**config.mk**
```make
export PLATFORM = ihp-sg13g2
export DESIGN_NAME = lemming_ctrl_array
export DESIGN_NICKNAME = d
export VERILOG_FILES = /design/src/rtl/lemming_pkg.sv /design/src/rtl/lemming_fsm.sv /design/src/rtl/lemming_ctrl_array.sv
export SDC_FILE = /design/constraint.sdc
export NUM_CORES = 1
export LEC_CHECK = 0
export BUFFER_PORTS_ARGS = -buffer_cell sg13g2_buf_2
export CAP_MARGIN = 10
export CELL_PAD_IN_SITES_DETAIL_PLACEMENT = 1
export CELL_PAD_IN_SITES_GLOBAL_PLACEMENT = 2
export CORE_MARGIN = 20
export CORE_UTILIZATION = 35
export CTS_BUF_LIST = sg13g2_buf_16
export CTS_CLUSTER_DIAMETER = 120
export DETAILED_ROUTE_END_ITERATION = 8
export HOLD_SLACK_MARGIN = 0.03
export MAX_ROUTING_LAYER = Metal4
export PLACE_DENSITY = 0.84
export SYNTH_ARGS = -nofsm -noshare
export SYNTH_HDL_FRONTEND = slang
export SYNTH_SLANG_ARGS = --single-unit
```
**constraint.sdc**
```tcl
create_clock -name clk -period 2.6 [get_ports clk]
set_clock_uncertainty 0.15 [all_clocks]
set_input_delay 0.13 -clock clk [delete_from_list [all_inputs] [get_ports clk]]
set_output_delay 0.13 -clock clk [all_outputs]
set_load 0.1 [all_outputs]
```
**src/rtl/lemming_pkg.sv**
```systemverilog
// ============================================================================
// Module   : lemming_pkg
// Purpose  : Shared state encoding and output decode for the lemming walkers.
// Revision : 1.0
// ============================================================================
`default_nettype none

package lemming_pkg;

  typedef enum logic [2:0] {
    WALK_L = 3'd0,
    WALK_R = 3'd1,
    FALL_L = 3'd2,
    FALL_R = 3'd3,
    DIG_L  = 3'd4,
    DIG_R  = 3'd5,
    SPLAT  = 3'd6
  } lem_state_t;

  typedef struct packed {
    logic walk_left;
    logic walk_right;
    logic aaah;
    logic digging;
  } lem_out_t;

  function automatic lem_out_t decode_outputs(input lem_state_t s);
    lem_out_t o;
    o            = '0;
    o.walk_left  = (s == WALK_L);
    o.walk_right = (s == WALK_R);
    o.aaah       = (s == FALL_L) || (s == FALL_R);
    o.digging    = (s == DIG_L)  || (s == DIG_R);
    return o;
  endfunction

  function automatic logic is_fall(input lem_state_t s);
    return (s == FALL_L) || (s == FALL_R);
  endfunction

  function automatic logic is_dig(input lem_state_t s);
    return (s == DIG_L) || (s == DIG_R);
  endfunction

endpackage

`default_nettype wire

```
**src/rtl/lemming_fsm.sv**
```systemverilog
// ============================================================================
// Module   : lemming_fsm
// Purpose  : One lemming channel: walk/fall/dig FSM with splat and dig limit.
// Revision : 1.0
// ============================================================================
`default_nettype none

module lemming_fsm
  import lemming_pkg::*;
#(
  parameter int SPLAT_CYCLES = 20,
  parameter int DIG_MAX      = 0
) (
  input  logic clk,
  input  logic reset,
  input  logic bump_left,
  input  logic bump_right,
  input  logic ground,
  input  logic dig,
  output logic walk_left,
  output logic walk_right,
  output logic aaah,
  output logic digging,
  output logic splat
);

  localparam int FALL_W = $clog2(SPLAT_CYCLES + 2);
  localparam int DIG_W  = (DIG_MAX > 0) ? $clog2(DIG_MAX + 1) : 1;
  localparam logic [FALL_W-1:0] FALL_LIMIT = FALL_W'(SPLAT_CYCLES);
  localparam logic [FALL_W-1:0] FALL_SAT   = FALL_W'(SPLAT_CYCLES + 1);
  localparam logic [DIG_W-1:0]  DIG_LIMIT  = DIG_W'(DIG_MAX);

  lem_state_t        state;
  lem_state_t        state_nxt;
  logic [FALL_W-1:0] fall_cnt;
  logic [DIG_W-1:0]  dig_cnt;
  logic              fall_over;
  logic              dig_done;
  lem_out_t          outs;

  // fall_cnt saturates one past the limit, so "greater than" marks a fatal fall
  assign fall_over = (fall_cnt > FALL_LIMIT);
  assign dig_done  = (DIG_MAX > 0) && (dig_cnt == DIG_LIMIT);

  always_comb begin
    state_nxt = state;
    case (state)
      WALK_L: begin
        if (!ground)        state_nxt = FALL_L;
        else if (dig)       state_nxt = DIG_L;
        else if (bump_left) state_nxt = WALK_R;
      end
      WALK_R: begin
        if (!ground)         state_nxt = FALL_R;
        else if (dig)        state_nxt = DIG_R;
        else if (bump_right) state_nxt = WALK_L;
      end
      FALL_L: if (ground) state_nxt = fall_over ? SPLAT : WALK_L;
      FALL_R: if (ground) state_nxt = fall_over ? SPLAT : WALK_R;
      DIG_L: begin
        if (!ground)      state_nxt = FALL_L;
        else if (dig_done) state_nxt = WALK_L;
      end
      DIG_R: begin
        if (!ground)      state_nxt = FALL_R;
        else if (dig_done) state_nxt = WALK_R;
      end
      SPLAT:   state_nxt = SPLAT;
      default: state_nxt = WALK_L;
    endcase
  end

  always_ff @(posedge clk) begin
    if (reset) begin
      state    <= WALK_L;
      fall_cnt <= '0;
      dig_cnt  <= '0;
    end else begin
      state <= state_nxt;
      if (!is_fall(state_nxt))
        fall_cnt <= '0;
      else if (!is_fall(state))
        fall_cnt <= FALL_W'(1);
      else if (fall_cnt != FALL_SAT)
        fall_cnt <= fall_cnt + FALL_W'(1);

      if ((DIG_MAX == 0) || !is_dig(state_nxt))
        dig_cnt <= '0;
      else if (!is_dig(state))
        dig_cnt <= DIG_W'(1);
      else
        dig_cnt <= dig_cnt + DIG_W'(1);
    end
  end

  assign outs       = decode_outputs(state);
  assign walk_left  = outs.walk_left;
  assign walk_right = outs.walk_right;
  assign aaah       = outs.aaah;
  assign digging    = outs.digging;
  assign splat      = (state == SPLAT);

endmodule

`default_nettype wire

```
**src/rtl/lemming_ctrl_array.sv**
```systemverilog
// ============================================================================
// Module   : lemming_ctrl_array
// Purpose  : NUM_LEM independent lemming walkers plus registered dead count.
// Revision : 1.0
// ============================================================================
`default_nettype none

module lemming_ctrl_array
  import lemming_pkg::*;
#(
  parameter int NUM_LEM      = 4,
  parameter int SPLAT_CYCLES = 20,
  parameter int DIG_MAX      = 0
) (
  input  logic                         clk,
  input  logic                         reset,
  input  logic [NUM_LEM-1:0]           bump_left,
  input  logic [NUM_LEM-1:0]           bump_right,
  input  logic [NUM_LEM-1:0]           ground,
  input  logic [NUM_LEM-1:0]           dig,
  output logic [NUM_LEM-1:0]           walk_left,
  output logic [NUM_LEM-1:0]           walk_right,
  output logic [NUM_LEM-1:0]           aaah,
  output logic [NUM_LEM-1:0]           digging,
  output logic [$clog2(NUM_LEM+1)-1:0] dead_cnt
);

  localparam int CNT_W = $clog2(NUM_LEM + 1);

  logic [NUM_LEM-1:0] splat_vec;
  logic [CNT_W-1:0]   splat_sum;

  generate
    for (genvar i = 0; i < NUM_LEM; i++) begin : g_lem
      lemming_fsm #(
        .SPLAT_CYCLES (SPLAT_CYCLES),
        .DIG_MAX      (DIG_MAX)
      ) u_fsm (
        .clk        (clk),
        .reset      (reset),
        .bump_left  (bump_left[i]),
        .bump_right (bump_right[i]),
        .ground     (ground[i]),
        .dig        (dig[i]),
        .walk_left  (walk_left[i]),
        .walk_right (walk_right[i]),
        .aaah       (aaah[i]),
        .digging    (digging[i]),
        .splat      (splat_vec[i])
      );
    end
  endgenerate

  always_comb begin
    splat_sum = '0;
    for (int i = 0; i < NUM_LEM; i++)
      splat_sum = splat_sum + CNT_W'(splat_vec[i]);
  end

  // Counts from the current state register, hence one cycle behind a splat
  always_ff @(posedge clk) begin
    if (reset) dead_cnt <= '0;
    else       dead_cnt <= splat_sum;
  end

endmodule

`default_nettype wire

```
==> results of run 1 <==
metrics by stage:
step | power (mW) | setup WS (ns) | cell area [sq um] | hold slack (ns) | utilization
4_1_cts | 1.654 | 1.146 | 5024 | 0.1053 | 0.4376
2_1_floorplan | 0.9042 | 1.414 | 4382 | 0.1374 | -
3_3_place_gp | 0.9408 | 1.214 | 4572 | 0.1544 | 0.3982
6_report | 1.639 | 1.152 | 5024 | 0.1164 | 0.4376
3_5_place_dp | 0.9428 | 1.152 | 4572 | 0.1521 | 0.3982
5_1_grt | 1.693 | 1.028 | 5024 | 0.1226 | 0.4376
sequential cells by signal, summed over array words and instances, names as in the netlist:
| signal | count |
|---|---|
| g_lem.u_fsm.state | 12 |
| dead_cnt | 3 |
| g_lem.u_fsm.fall_cnt | 20 |
logic make-up (layout without fill, tap and decap cells):
family / Yosys count / in the layout / share of synthesized area
xor gates and xnor gates: 13 / 13 / 0.04564
muxes: 1 / 1 / 0.004388
DFF: 35 / 35 / 0.4147
other: 1 / 35 / 0.001755
and+or+nand+nor: 146 / 146 / 0.3410
AOI/OAI and AO/OA: 47 / 47 / 0.1263
buffers and inverters: 37 / 73 / 0.06626
power groups by stage:
stage / clock (mW) / sequential [mW] / combinational [mW]
final: 0.701 / 0.761 / 0.177
after global routing: 0.737 / 0.763 / 0.192
after CTS: 0.714 / 0.761 / 0.178
after detailed placement: 0 / 0.766 / 0.177
after global placement: 0 / 0.766 / 0.175
after floorplan: 0 / 0.763 / 0.141
final timing paths:
kind	from	endpoint	slack (ns)	cells after the start
max	g_lem[3].u_fsm.state[2]$_SDFF_PP0_	g_lem[3].u_fsm.fall_cnt[4]$_SDFFE_PP0P_	1.15	5
min	ground[0]	g_lem[0].u_fsm.state[0]$_SDFF_PP0_	0.12	3
max reg2reg	g_lem[3].u_fsm.state[2]$_SDFF_PP0_	g_lem[3].u_fsm.fall_cnt[4]$_SDFFE_PP0P_	1.15	5
min reg2reg	g_lem[1].u_fsm.fall_cnt[4]$_SDFFE_PP0P_	g_lem[1].u_fsm.fall_cnt[4]$_SDFFE_PP0P_	0.18	2
layout make-up:
cell class	instances	area (sq um)	share of cell area
Clock buffer	9	408.2	0.08126
Clock inverter	5	27.22	0.005417
Inverter	12	65.32	0.01300
Multi-Input combinational cell	207	2139	0.4258
Sequential cell	35	1715	0.3413
Tie cell	35	254.0	0.05056
Timing Repair Buffer	47	415.5	0.08270
cell usage after synthesis:
cell type | n | area [sq um]
a22oi_1 | 7 | 75.94
buf_2 | 2 | 18.14
or3_1 | 4 | 50.80
and2_1 | 11 | 99.79
and3_1 | 4 | 50.80
nand2b_1 | 10 | 90.72
a221oi_1 | 14 | 203.2
inv_1 | 12 | 65.32
buf_4 | 1 | 14.52
buf_8 | 1 | 23.59
nor4_1 | 6 | 65.32
xnor2_1 | 8 | 116.1
xor2_1 | 5 | 72.58
a21oi_1 | 14 | 127.0
nor3_1 | 12 | 108.9
o21ai_1 | 10 | 90.72
buf_1 | 21 | 152.4
mux2_1 | 1 | 18.14
a21o_1 | 2 | 25.40
tiehi | 1 | 7.258
or4_1 | 5 | 72.58
nand3_1 | 10 | 90.72
nand2_1 | 17 | 123.4
or2_1 | 10 | 90.72
dfrbpq_1 | 35 | 1715
nor2_1 | 12 | 87.09
nor2b_1 | 24 | 217.7
nand3b_1 | 18 | 228.6
nand4_1 | 3 | 32.66
cells in the final DEF, fill, tap and decap left out:
master / n
nor2b_1: 24
buf_2: 36
nand3b_1: 18
nand4_1: 3
mux2_1: 1
dfrbpq_1: 35
a21oi_1: 14
nor3_1: 12
nand2_1: 17
nand2b_1: 10
buf_1: 10
and2_1: 11
a221oi_1: 14
a21o_1: 2
o21ai_1: 10
xor2_1: 5
or2_1: 10
nor4_1: 6
dlygate4sd3_1: 1
tiehi: 35
a22oi_1: 7
nand3_1: 10
or4_1: 5
inv_1: 17
buf_16: 9
or3_1: 4
xnor2_1: 8
and3_1: 4
nor2_1: 12
worst max-delay path: stages (launching register included):
cell and delay (ns):
dfrbpq_1 0.21, buf_1 0.13, nand3b_1 0.20, and3_1 0.15, a221oi_1 0.33, nor4_1 0.13
per-layer routing:
metal,global-route usage,up-vias
Metal2,0.1381,919
Metal5,-,-
Metal3,0.08473,2
Metal4,0,0
Metal1,-,1106
==> flow_metrics.py, run 1 <==
metrics = {
    "status": {
        "status": "finished, final reports clean",
    },
    "power_and_ir_drop": {
        "switchingPower_mw": 0.3319,
        "power_frac_seq": 0.464,
        "p_clk_frac": 0.428,
        "comb_power_share": 0.108,
        "switching_share": 0.2024,
        "power.density_nw_per_um2": 326.3,
        "internal_power_mw": 1.307,
        "p_leak_nw": 398.2,
        "max-vdd-ir-drop_mv": 19.22,
    },
    "hold_path": {
        "hold_class": "in -> reg",
    },
    "sta": {
        "setup_tns_ns": 0,
        "drv_fanout": 0,
        "slew-limit-headroom": 0.8247,
        "slew_violations": 0,
        "setup_viol": 0,
        "tightest_slew_ns": 0.4394,
        "fin_crit_ns": 1.448,
        "clock.fmax_mhz": 690.6,
        "rsz0062_at_grt": "false",
        "hold_viol": 0,
        "fin_crit_sh": 0.5569,
    },
    "global_route": {
        "grt_util_all_layers": 0.07528,
        "grt_pass1_vias": 2201,
        "grt_max_degree": 9,
        "grt_pass1_wl_um": 13510,
        "antenna_found_initial": 0,
        "gr-total-overflow": 0,
    },
    "clock_tree": {
        "cts_resized": 0,
        "numCtsBuffers": 9,
        "h-tree-depth": 3,
        "clk_pin_slew_ns": 0.02,
        "cts_tree": "built",
        "clock_sinks": 35,
        "ctsHoldBuffers": 1,
        "postCtsSetupBuffers": 0,
        "cts_root_buffer": "buf_16",
        "clock_path_buffers": 2,
        "clkLatencyLatePin_ns": 0.16,
    },
    "drt": {
        "drc": 0,
        "metal2_length_um": 4715,
        "drt-initial-drc-count": 149,
        "metal4WireLength_um": 22,
        "highest_layer": "Metal4",
        "wl_per_cell_um": 23.69,
        "drt_wl_total_um": 8290,
        "routed_via_density": 5.791,
        "postRouteAntennaNets": 0,
        "num_vias": 2027,
        "drt-pass1-iter-count": 4,
        "metal3_length_um": 3552,
    },
    "critical_path": {
        "end_kind": "register",
        "crit_fanout": 5,
        "cp.arrival_ns": 1.32,
        "path_class": "reg -> reg",
        "required_ns": 2.47,
        "start_kind": "register",
    },
    "floorplan": {
        "die_height_um": 148.7,
        "initial_utilization": 0.3601,
        "die-width_um": 148.7,
        "dieArea_sq_um": 22110,
        "row_count": 28,
        "io_pins": 37,
        "core_area_sq_um": 11480,
        "tap_cells": 0,
    },
    "placed_design": {
        "portBuffers": 36,
        "place_inst": 335,
        "gp_congestion": 0.5871,
        "dpl.hpwl_um": 6445,
    },
    "job": {
        "cap_viol_max_count": 0,
    },
    "finish": {
        "instances_no_fill": 350,
        "fillCellCount": 809,
        "area_growth_pct": 21.50,
        "finalNetCount": 365,
        "num_antenna_cells": 0,
        "layout-drive-gt1-share": 0.1286,
    },
    "synth": {
        "synth_cells": 280,
        "syn-cell-area_sq_um": 4135,
        "yosys_warnings": 1,
        "synth-seq-cells": 35,
        "yosysUniqueCellTypes": 29,
        "synth.avg_cell_area_sq_um": 14.77,
        "ys_seq_area_frac": 0.4147,
    },
}
Power figures use the tool's default switching activity.
==> run 2, diff against run 1 <==
Clock period 2.6 ns to 1.35 ns, I/O delays scaled along.
==> run 2 against run 1 <==
Count of clock-buffer cells in the layout unchanged. Highest routed layer unchanged. Largest power group unchanged. Register-to-register slack worse by 1.0 ns. Largest cell class unchanged. Critical endpoint is now g_lem[2].u_fsm.fall_cnt[4]$_SDFFE_PP0P_. First-iteration DRC count decreased by 15%. Die area is the same. Wire length is 2.1% higher.
==> flow_metrics.py, run 2 (synthesis gave the netlist of run 1 again) <==
metrics = {
    "power_and_ir_drop": {
        "power_frac_seq": 0.461,
        "max-vdd-ir-drop_mv": 8.177,
        "p_clk_frac": 0.428,
        "switching_share": 0.2054,
        "power.density_nw_per_um2": 618.4,
        "switchingPower_mw": 0.6531,
        "comb_power_share": 0.111,
        "p_leak_nw": 386.6,
        "internal_power_mw": 2.526,
        "power_mw": 3.180,
    },
    "placed_design": {
        "gp_congestion": 0.5884,
        "portBuffers": 36,
        "dpl_cell_area_sq_um": 4676,
        "place_inst": 349,
        "dpl.hpwl_um": 6626,
    },
    "global_route": {
        "grt_pass1_wl_um": 13730,
        "grt_max_degree": 9,
        "grt_pass1_vias": 2292,
        "antenna_found_initial": 0,
        "gr-total-overflow": 0,
        "grt_util_all_layers": 0.07707,
    },
    "sta": {
        "clock.fmax_mhz": 814.1,
        "rsz0062_at_grt": "false",
        "setup_tns_ns": 0,
        "setup_viol": 0,
        "drv_fanout": 0,
        "tightest_slew_ns": 0.2987,
        "fin_crit_sh": 0.9099,
        "hold_viol": 0,
        "slew_violations": 0,
        "slew-limit-headroom": 0.8809,
        "fin_crit_ns": 1.228,
    },
    "critical_path": {
        "critPathTopFamily": "simple AND/OR/NAND/NOR gates",
        "crit_start": "g_lem[2].u_fsm.state[1]$_SDFF_PP0_",
        "cp.arrival_ns": 1.11,
        "slowest_delay_ns": 0.19,
        "path_class": "reg -> reg",
        "cp_slowest_cell": "dfrbpq_1",
        "r2r_start": "g_lem[2].u_fsm.state[1]$_SDFF_PP0_",
        "end_kind": "register",
        "cp_num_buf_inv": 2,
        "crit_fanout": 7,
        "required_ns": 1.23,
        "path_common_cell": "buf_1",
        "start_kind": "register",
        "path_cells": "buf_1, nor3_1, and3_1, a221oi_1, buf_1, a21oi_1",
    },
    "job": {
        "cap_viol_max_count": 0,
    },
    "drt": {
        "drt-pass1-iter-count": 4,
        "num_vias": 2059,
        "wl_per_cell_um": 23.25,
        "drt-initial-drc-count": 127,
        "postRouteAntennaNets": 0,
        "drt_wl_total_um": 8463,
        "routed_via_density": 5.657,
        "drc": 0,
    },
    "floorplan": {
        "dieArea_sq_um": 22110,
        "die-width_um": 148.7,
        "initial_utilization": 0.3601,
        "tap_cells": 0,
        "row_count": 28,
        "die_height_um": 148.7,
        "core_area_sq_um": 11480,
        "io_pins": 37,
    },
    "finish": {
        "final_area_sq_um": 5142,
        "largest_register_ffs": 20,
        "layout-drive-gt1-share": 0.1346,
        "num_antenna_cells": 0,
        "max_flop_register": "g_lem.u_fsm.fall_cnt",
        "final_common_cell": "buf_2",
        "area_growth_pct": 24.35,
        "finalNetCount": 379,
        "instances_no_fill": 364,
        "final_util": 0.4479,
        "final_cell_mix": "buf_2, dfrbpq_1, tiehi, nor2b_1, buf_1",
        "top_regs": "g_lem.u_fsm.fall_cnt x20, g_lem.u_fsm.state x12, dead_cnt x3",
    },
    "clock_tree": {
        "clkLatencyLatePin_ns": 0.16,
        "h-tree-depth": 3,
        "numCtsBuffers": 9,
        "clk_pin_slew_ns": 0.02,
        "cts_tree": "built",
        "cts_root_buffer": "buf_16",
        "clock_path_buffers": 2,
        "clock_sinks": 35,
    },
    "hold_path": {
        "hold_class": "in -> reg",
        "min-delay-start": "ground[0]",
    },
    "status": {
        "status": "finished, final reports clean",
    },
}
-- run 2: cell types whose count changed in the layout (fill, tap and decap cells not counted) --
cell and delta:
buf_1 +11, buf_2 +3, nor4_2 +1, nor4_1 -1
-- run 2: worst paths after layout --
check / to / slack (ns) / cells past startpoint
hold reg to reg: g_lem[1].u_fsm.fall_cnt[4]$_SDFFE_PP0P_ / 0.18 / 2
setup reg to reg: g_lem[2].u_fsm.fall_cnt[4]$_SDFFE_PP0P_ / 0.12 / 6
hold / removal: g_lem[0].u_fsm.state[0]$_SDFF_PP0_ / 0.06 / 3
setup / recovery: g_lem[2].u_fsm.fall_cnt[4]$_SDFFE_PP0P_ / 0.12 / 6
-- run 2: per-stage QoR --
step	hold slack, ns	worst slack (ns)
after global routing	0.05347	0.01116
after CTS	0.04440	0.04948
after global placement	0.09881	0.1328
final	0.05646	0.1217
after detailed placement	0.1206	0.06085
after floorplan	0.07494	0.1639
-- run 2: area by class of cell --
class,instances,area (sq um)
clock inverter,5,27.22
tie,35,254.0
inverter,12,65.32
timing repair buffer,61,522.5
fill,814,6340
sequential,35,1715
clock buffer,9,408.2
multi-input combinational,207,2150
-- run 2: power by group through the flow --
stage / clock network (mW) / registers [mW] / logic [mW]
after floorplan: 0 / 1.47 / 0.272
after global placement: 0 / 1.47 / 0.348
after detailed placement: 0 / 1.47 / 0.352
after CTS: 1.39 / 1.47 / 0.355
after global routing: 1.43 / 1.47 / 0.384
final: 1.36 / 1.47 / 0.354
-- run 2: layer usage --
layer / GRT usage / wire (um) / share of wire / vias up
Metal3: 0.08071 / 3525 / 0.42 / 9
Metal5: - / 0 / 0 / -
Metal2: 0.1493 / 4885 / 0.58 / 915
Metal4: 0 / 52 / 0.0061 / 0
Metal1: - / - / - / 1135
-- run 2: repair_timing --
action | 4_1_cts | 5_1_grt
gates resized for setup | 0 | 3
hold buffers | 1 | 0
endpoints found under the hold margin | 5 | 0
setup buffers | 0 | 0
endpoints found under the setup margin | 0 | 5
-- run 2: worst register-to-register path, delay by kind of cell (launching register included) --
family          cells  stage delay [ns]
simple gates        2             0.33
compound gates      2             0.14
buf+inv             2             0.29
flops               1             0.19
